<file path="config.mk">
export PLATFORM = ihp-sg13g2
export DESIGN_NAME = exc_sequencer
export DESIGN_NICKNAME = d
export VERILOG_FILES = /design/src/rtl/exc_sequencer.sv
export SDC_FILE = /design/constraint.sdc
export NUM_CORES = 1
export LEC_CHECK = 0
export BUFFER_PORTS_ARGS = -buffer_cell sg13g2_buf_4
export CAP_MARGIN = 20
export CORE_MARGIN = 20
export CORE_UTILIZATION = 45
export CTS_CLUSTER_DIAMETER = 80
export DETAILED_ROUTE_END_ITERATION = 8
export PLACE_DENSITY_LB_ADDON = 0.08
export SYNTH_ARGS = -nofsm -noshare
export SYNTH_HDL_FRONTEND = slang
export SYNTH_SLANG_ARGS = --single-unit
</file>
<file path="constraint.sdc">
create_clock -name clk -period 1.3 [get_ports clk]
set_input_delay 0.26 -clock clk [delete_from_list [all_inputs] [get_ports clk]]
set_output_delay 0.26 -clock clk [all_outputs]
set_load 0.03 [all_outputs]
</file>
<file path="src/rtl/exc_sequencer.sv">
// Exception/interrupt sequencer between decode and CP0: synchronizes external
// interrupt lines, arbitrates against software exceptions, and sequences handler entry/return.
module exc_sequencer #(
   parameter logic [31:0] HANDLER_VEC = 32'h0000_0008
) (
   input  logic        clk,
   input  logic        rst,
   input  logic [5:0]  ext_int_i,
   input  logic        status_ie_i,
   input  logic [5:0]  status_im_i,
   input  logic        id_valid_i,
   input  logic [31:0] id_pc_i,
   input  logic        stall_i,
   input  logic [3:0]  sw_exc_i,
   input  logic        eret_i,
   input  logic [31:0] cp0_epc_i,
   output logic        exception_o,
   output logic [31:0] epc_o,
   output logic [5:0]  ext_int_o,
   output logic [4:0]  exc_code_o,
   output logic        flush_o,
   output logic        pc_redirect_o,
   output logic [31:0] pc_target_o,
   output logic        in_service_o
);

   typedef enum logic [1:0] {
      S_IDLE    = 2'd0,
      S_TAKE    = 2'd1,
      S_SERVICE = 2'd2,
      S_RETURN  = 2'd3
   } state_t;

   state_t      r_state;
   state_t      w_state_next;

   logic [5:0]  w_rise;
   logic [5:0]  w_clr;
   logic [5:0]  w_pend_next;
   logic [5:0]  r_pend;
   logic [5:0]  w_masked;

   logic [4:0]  w_sw_code;
   logic [5:0]  w_int_onehot;
   logic [4:0]  w_code;
   logic [5:0]  w_int_sel;
   logic        w_decide;

   logic [31:0] r_epc_lat;
   logic [4:0]  r_code_lat;
   logic [5:0]  r_pend_lat;
   logic [5:0]  r_int_sel;
   logic [31:0] r_ret_target;

   logic        r_exception;
   logic [31:0] r_epc_out;
   logic [5:0]  r_ext_out;
   logic [4:0]  r_code_out;
   logic        r_flush;
   logic        r_redirect;
   logic [31:0] r_target;
   logic        r_in_service;

   // Per-line two-flop synchronizer followed by an edge register; a held level
   // yields a single rising-edge event.
   genvar gi;
   generate
      for (gi = 0; gi < 6; gi++) begin : g_sync
         logic r_s1;
         logic r_s2;
         logic r_e;

         always_ff @(posedge clk) begin
            if (rst) begin
               r_s1 <= 1'b0;
               r_s2 <= 1'b0;
               r_e  <= 1'b0;
            end else begin
               r_s1 <= ext_int_i[gi];
               r_s2 <= r_s1;
               r_e  <= r_s2;
            end
         end

         assign w_rise[gi]      = r_s2 & ~r_e;
         // A fresh edge in the same cycle as the clear keeps the bit set.
         assign w_pend_next[gi] = (r_pend[gi] & ~w_clr[gi]) | w_rise[gi];
      end
   endgenerate

   assign w_clr    = (r_state == S_TAKE) ? r_int_sel : 6'd0;
   assign w_masked = r_pend & status_im_i & {6{status_ie_i & ~r_in_service}};
   assign w_decide = id_valid_i & ~stall_i;

   always_ff @(posedge clk) begin
      if (rst) begin
         r_pend <= 6'd0;
      end else begin
         r_pend <= w_pend_next;
      end
   end

   // Lowest software exception bit wins; highest masked interrupt bit wins.
   always_comb begin
      w_sw_code = 5'd0;
      casez (sw_exc_i)
         4'b???1: w_sw_code = 5'd12;
         4'b??10: w_sw_code = 5'd10;
         4'b?100: w_sw_code = 5'd8;
         4'b1000: w_sw_code = 5'd9;
         default: w_sw_code = 5'd0;
      endcase
   end

   always_comb begin
      w_int_onehot = 6'd0;
      for (int i = 0; i < 6; i++) begin
         if (w_masked[i]) begin
            w_int_onehot    = 6'd0;
            w_int_onehot[i] = 1'b1;
         end
      end
   end

   always_ff @(posedge clk) begin
      if (rst) begin
         r_state <= S_IDLE;
      end else begin
         r_state <= w_state_next;
      end
   end

   always_comb begin
      w_state_next = r_state;
      w_code       = 5'd0;
      w_int_sel    = 6'd0;
      case (r_state)
         S_IDLE: begin
            if (w_decide) begin
               if (|sw_exc_i) begin
                  w_state_next = S_TAKE;
                  w_code       = w_sw_code;
               end else if (|w_masked) begin
                  w_state_next = S_TAKE;
                  w_int_sel    = w_int_onehot;
               end else if (eret_i) begin
                  w_state_next = S_RETURN;
               end
            end
         end
         S_TAKE:    w_state_next = S_SERVICE;
         S_SERVICE: begin
            if (eret_i && w_decide) begin
               w_state_next = S_RETURN;
            end
         end
         S_RETURN:  w_state_next = S_IDLE;
         default:   w_state_next = S_IDLE;
      endcase
   end

   always_ff @(posedge clk) begin
      if (rst) begin
         r_epc_lat    <= 32'd0;
         r_code_lat   <= 5'd0;
         r_pend_lat   <= 6'd0;
         r_int_sel    <= 6'd0;
         r_ret_target <= 32'd0;
      end else begin
         if (w_state_next == S_TAKE) begin
            r_epc_lat  <= id_pc_i;
            r_code_lat <= w_code;
            r_pend_lat <= r_pend;
            r_int_sel  <= w_int_sel;
         end
         if (w_state_next == S_RETURN) begin
            r_ret_target <= cp0_epc_i;
         end
      end
   end

   // Output flops load from the next state so each pulse lines up with its state.
   always_ff @(posedge clk) begin
      if (rst) begin
         r_exception  <= 1'b0;
         r_epc_out    <= 32'd0;
         r_ext_out    <= 6'd0;
         r_code_out   <= 5'd0;
         r_flush      <= 1'b0;
         r_redirect   <= 1'b0;
         r_target     <= 32'd0;
         r_in_service <= 1'b0;
      end else begin
         r_exception  <= (w_state_next == S_TAKE);
         r_epc_out    <= (w_state_next == S_TAKE) ? id_pc_i : 32'd0;
         r_ext_out    <= (w_state_next == S_TAKE) ? r_pend : 6'd0;
         r_code_out   <= (w_state_next == S_TAKE) ? w_code : 5'd0;
         r_flush      <= (w_state_next == S_TAKE) || (w_state_next == S_RETURN);
         r_redirect   <= (w_state_next == S_TAKE) || (w_state_next == S_RETURN);
         r_in_service <= (w_state_next == S_SERVICE);
         case (w_state_next)
            S_TAKE:   r_target <= HANDLER_VEC;
            S_RETURN: r_target <= cp0_epc_i;
            default:  r_target <= 32'd0;
         endcase
      end
   end

   assign exception_o   = r_exception;
   assign epc_o         = r_epc_out;
   assign ext_int_o     = r_ext_out;
   assign exc_code_o    = r_code_out;
   assign flush_o       = r_flush;
   assign pc_redirect_o = r_redirect;
   assign pc_target_o   = r_target;
   assign in_service_o  = r_in_service;

endmodule

</file>
==> flow_metrics.py <==
metrics = {
    "run_status": {
        "outcome": "finished, violations left",
        "violations": "fanout limit",
    },
    "critical_path": {
        "start_kind": "register",
        "crit_required_ns": 1.53,
        "worstSetupPathType": "register to register",
        "critPathCaptureType": "register",
        "path_max_fanout": 7,
        "arrival_ns": 1.39,
    },
    "floorplan": {
        "pin_count": 165,
        "start_util": 0.468,
        "tap_cells": 0,
        "die-area_sq_um": 27300,
        "die_w_microns": 165,
        "die_y_microns": 165,
        "fp.coreArea_sq_um": 15100,
        "rows": 32,
    },
    "routing": {
        "dr_wl_metal3_microns": 5640,
        "drt_iter0_drc": 110,
        "vias": 2642,
        "firstDrtPassIters": 4,
        "vias_per_cell": 4.32,
        "ant_nets": 0,
        "routedWlPerCell_microns": 22.8,
        "metal2Wirelength_microns": 8090,
        "drc": 0,
        "drt-total-wl_microns": 14000,
        "wl_metal4_microns": 223,
    },
    "clock_tree": {
        "clock_latency_ns": 0.34,
        "clockBufferDepth": 2,
        "cts.clk_slew.worst_paths_ns": 0.04,
        "htree_levels": 4,
        "cts_tree": "built",
        "clock-sinks": 108,
        "root_buffer": "buf_4",
        "cts-buffers-inserted": 17,
    },
    "logic_synthesis": {
        "ys_seq_elements": 108,
        "ys.flop_type": "dfrbpq_1",
        "synth_warnings": 1,
        "synthDistinctLibCells": 30,
        "avgSynthCellArea_sq_um": 23.5,
        "synth_top_area_frac": 0.749,
        "synthTopCellsByArea": "dfrbpq_1 75%, and2_1 9.2%, nor2b_1 3.0%",
        "synthCells": 301,
        "synth_area_sq_um": 7070,
        "synth.most_common_cell": "dfrbpq_1",
        "ys_seq_area_frac": 0.749,
        "synth_commonest_cells": "108 x dfrbpq_1, 72 x and2_1, 23 x nor2b_1, 11 x nand2_1",
        "yosys.area.top_type": "dfrbpq_1",
    },
    "power": {
        "p_clk_frac": 0.252,
        "power_frac_comb": 0.060,
        "power_frac_seq": 0.688,
        "switchingPower_mw": 0.950,
        "total_power_mw": 6.70,
        "p_int_mw": 5.75,
        "switching_share": 0.142,
        "p_per_area_nw_per_um2": 621,
        "ir_worst_vdd_mv": 9.54,
        "p_leak_nw": 359,
    },
    "sta": {
        "skew_ns": 0.00379,
        "fin_ws_ns": 0.135,
        "drv_fanout": 1,
        "worst_pin_slew_ns": 0.306,
        "slew_viol_final": 0,
        "clock.fmax_ghz": 0.858,
        "period_needed_ns": 1.17,
        "setup_viol": 0,
        "final.period_utilization": 0.896,
        "hold_viol": 0,
        "maxSlewHeadroom": 0.878,
        "rsz0062_at_grt": "false",
    },
    "global_routing": {
        "grt_use_metal3": 0.0979,
        "grt_max_degree": 17,
        "gr-total-overflow": 0,
        "grt_pass1_vias": 2690,
        "grt_usage": 0.0692,
        "antenna_found_initial": 0,
        "grt_use_metal4": 0,
        "grt_use_metal2": 0.189,
        "grt_pass1_wl_microns": 19800,
        "top_usage_layer": "Metal2",
    },
    "layout": {
        "antennaDiodeCount": 0,
        "syn2layout_area_growth_pct": 52.6,
        "layout-drive-gt1-share": 0.322,
        "nNetsFinal": 696,
        "fin_util": 0.714,
    },
    "placement": {
        "dp_hpwl_microns": 11800,
        "io_buffers": 163,
        "dp_slack_ns": -0.0295,
        "routabilityCongestion": 0.546,
    },
    "worst_hold_path": {
        "min_path_type": "input port to register",
    },
    "run": {
        "maxCapViolations": 0,
    },
}
kinds of logic after synthesis:
logic type                share of synthesized area
DFF                                           0.749
other                                       0.00205
and+or+nand+nor                               0.183
AOI/OAI and AO/OA                            0.0331
buffers and inverters                        0.0311
xor gates and xnor gates                    0.00205
cell usage in the layout, fill, tap and decap left out, types with 4 or more instances in the layout:
master    synthesis  routed
tiehi             1     108
nor2_1           10      10
dfrbpq_1        108     106
buf_2             4       4
buf_8             3      18
inv_1            10      14
nand3_1           6       6
o21ai_1           7       7
a22oi_1           8       8
nor3_1            4       4
buf_4             0     168
and2_1           72      72
nor2b_1          23      23
nand2_1          11      11
buf_1             7      24
nand2b_1          7       7
layout make-up:
| type | instances | area, sq um |
|---|---|---|
| Inverter | 11 | 61.7 |
| Multi-Input combinational cell | 166 | 1540 |
| Clock buffer | 17 | 392 |
| Tie cell | 109 | 791 |
| Timing Repair Buffer | 197 | 2680 |
| Fill cell | 665 | 4310 |
| Clock inverter | 4 | 21.8 |
| Sequential cell | 108 | 5290 |
repair_timing:
action,in CTS,in global routing
endpoints found under the hold margin,0,0
setup endpoints to repair,0,21
hold buffers,0,0
setup buffers,0,2
gates resized for setup,0,3
final timing paths:
check	startpoint	end	slack [ns]	cells past startpoint
worst max-delay path	r_pend[4]	epc_o[1]	0.13	9
worst min register to register	g_sync[3].r_s1	g_sync[3].r_s2	0.26	1
worst min-delay path	cp0_epc_i[1]	pc_target_o[1]	0.06	2
worst max register to register	r_pend[4]	epc_o[1]	0.13	9
per-layer routing:
metal / vias to the layer above / share of wire
Metal5: - / 0
Metal4: 0 / 0.016
Metal3: 36 / 0.40
Metal2: 1048 / 0.58
Metal1: 1558 / -
registers in the layout, summed over array words and instances (netlist names), 6 cells and up:
| name | cells |
|---|---|
| g_sync.r_e | 6 |
| ext_int_o | 6 |
| pc_target_o | 32 |
| g_sync.r_s2 | 6 |
| r_pend | 6 |
| epc_o | 32 |
| g_sync.r_s1 | 6 |
| r_int_sel | 6 |
critical path, stage by stage (launching register included):
cell      delay, ns
dfrbpq_2       0.20
a22oi_1        0.12
a21o_1         0.15
nand4_1        0.14
buf_1          0.11
nand2_2        0.04
inv_2          0.05
buf_8          0.09
buf_1          0.08
and2_1         0.08
through the flow:
stage          instances  hold WS (ns)  setup TNS [ns]  area [sq um]
2_1_floorplan        408         0.246               0          7840
3_3_place_gp         589         0.247          -0.222         10300
3_5_place_dp         589         0.251          -0.544         10300
4_1_cts              610        0.0414               0         10800
5_1_grt              612        0.0237               0         10800
6_report             612        0.0646               0         10800
power groups by stage:
stage,clock (mW),sequential [mW],combinational [mW]
5_1_grt,1.86,4.61,0.438
4_1_cts,1.74,4.61,0.403
3_3_place_gp,0,4.66,0.396
6_report,1.69,4.61,0.404
2_1_floorplan,0,4.69,0.123
3_5_place_dp,0,4.66,0.402
No activity file was read; power rests on OpenSTA's default activity.
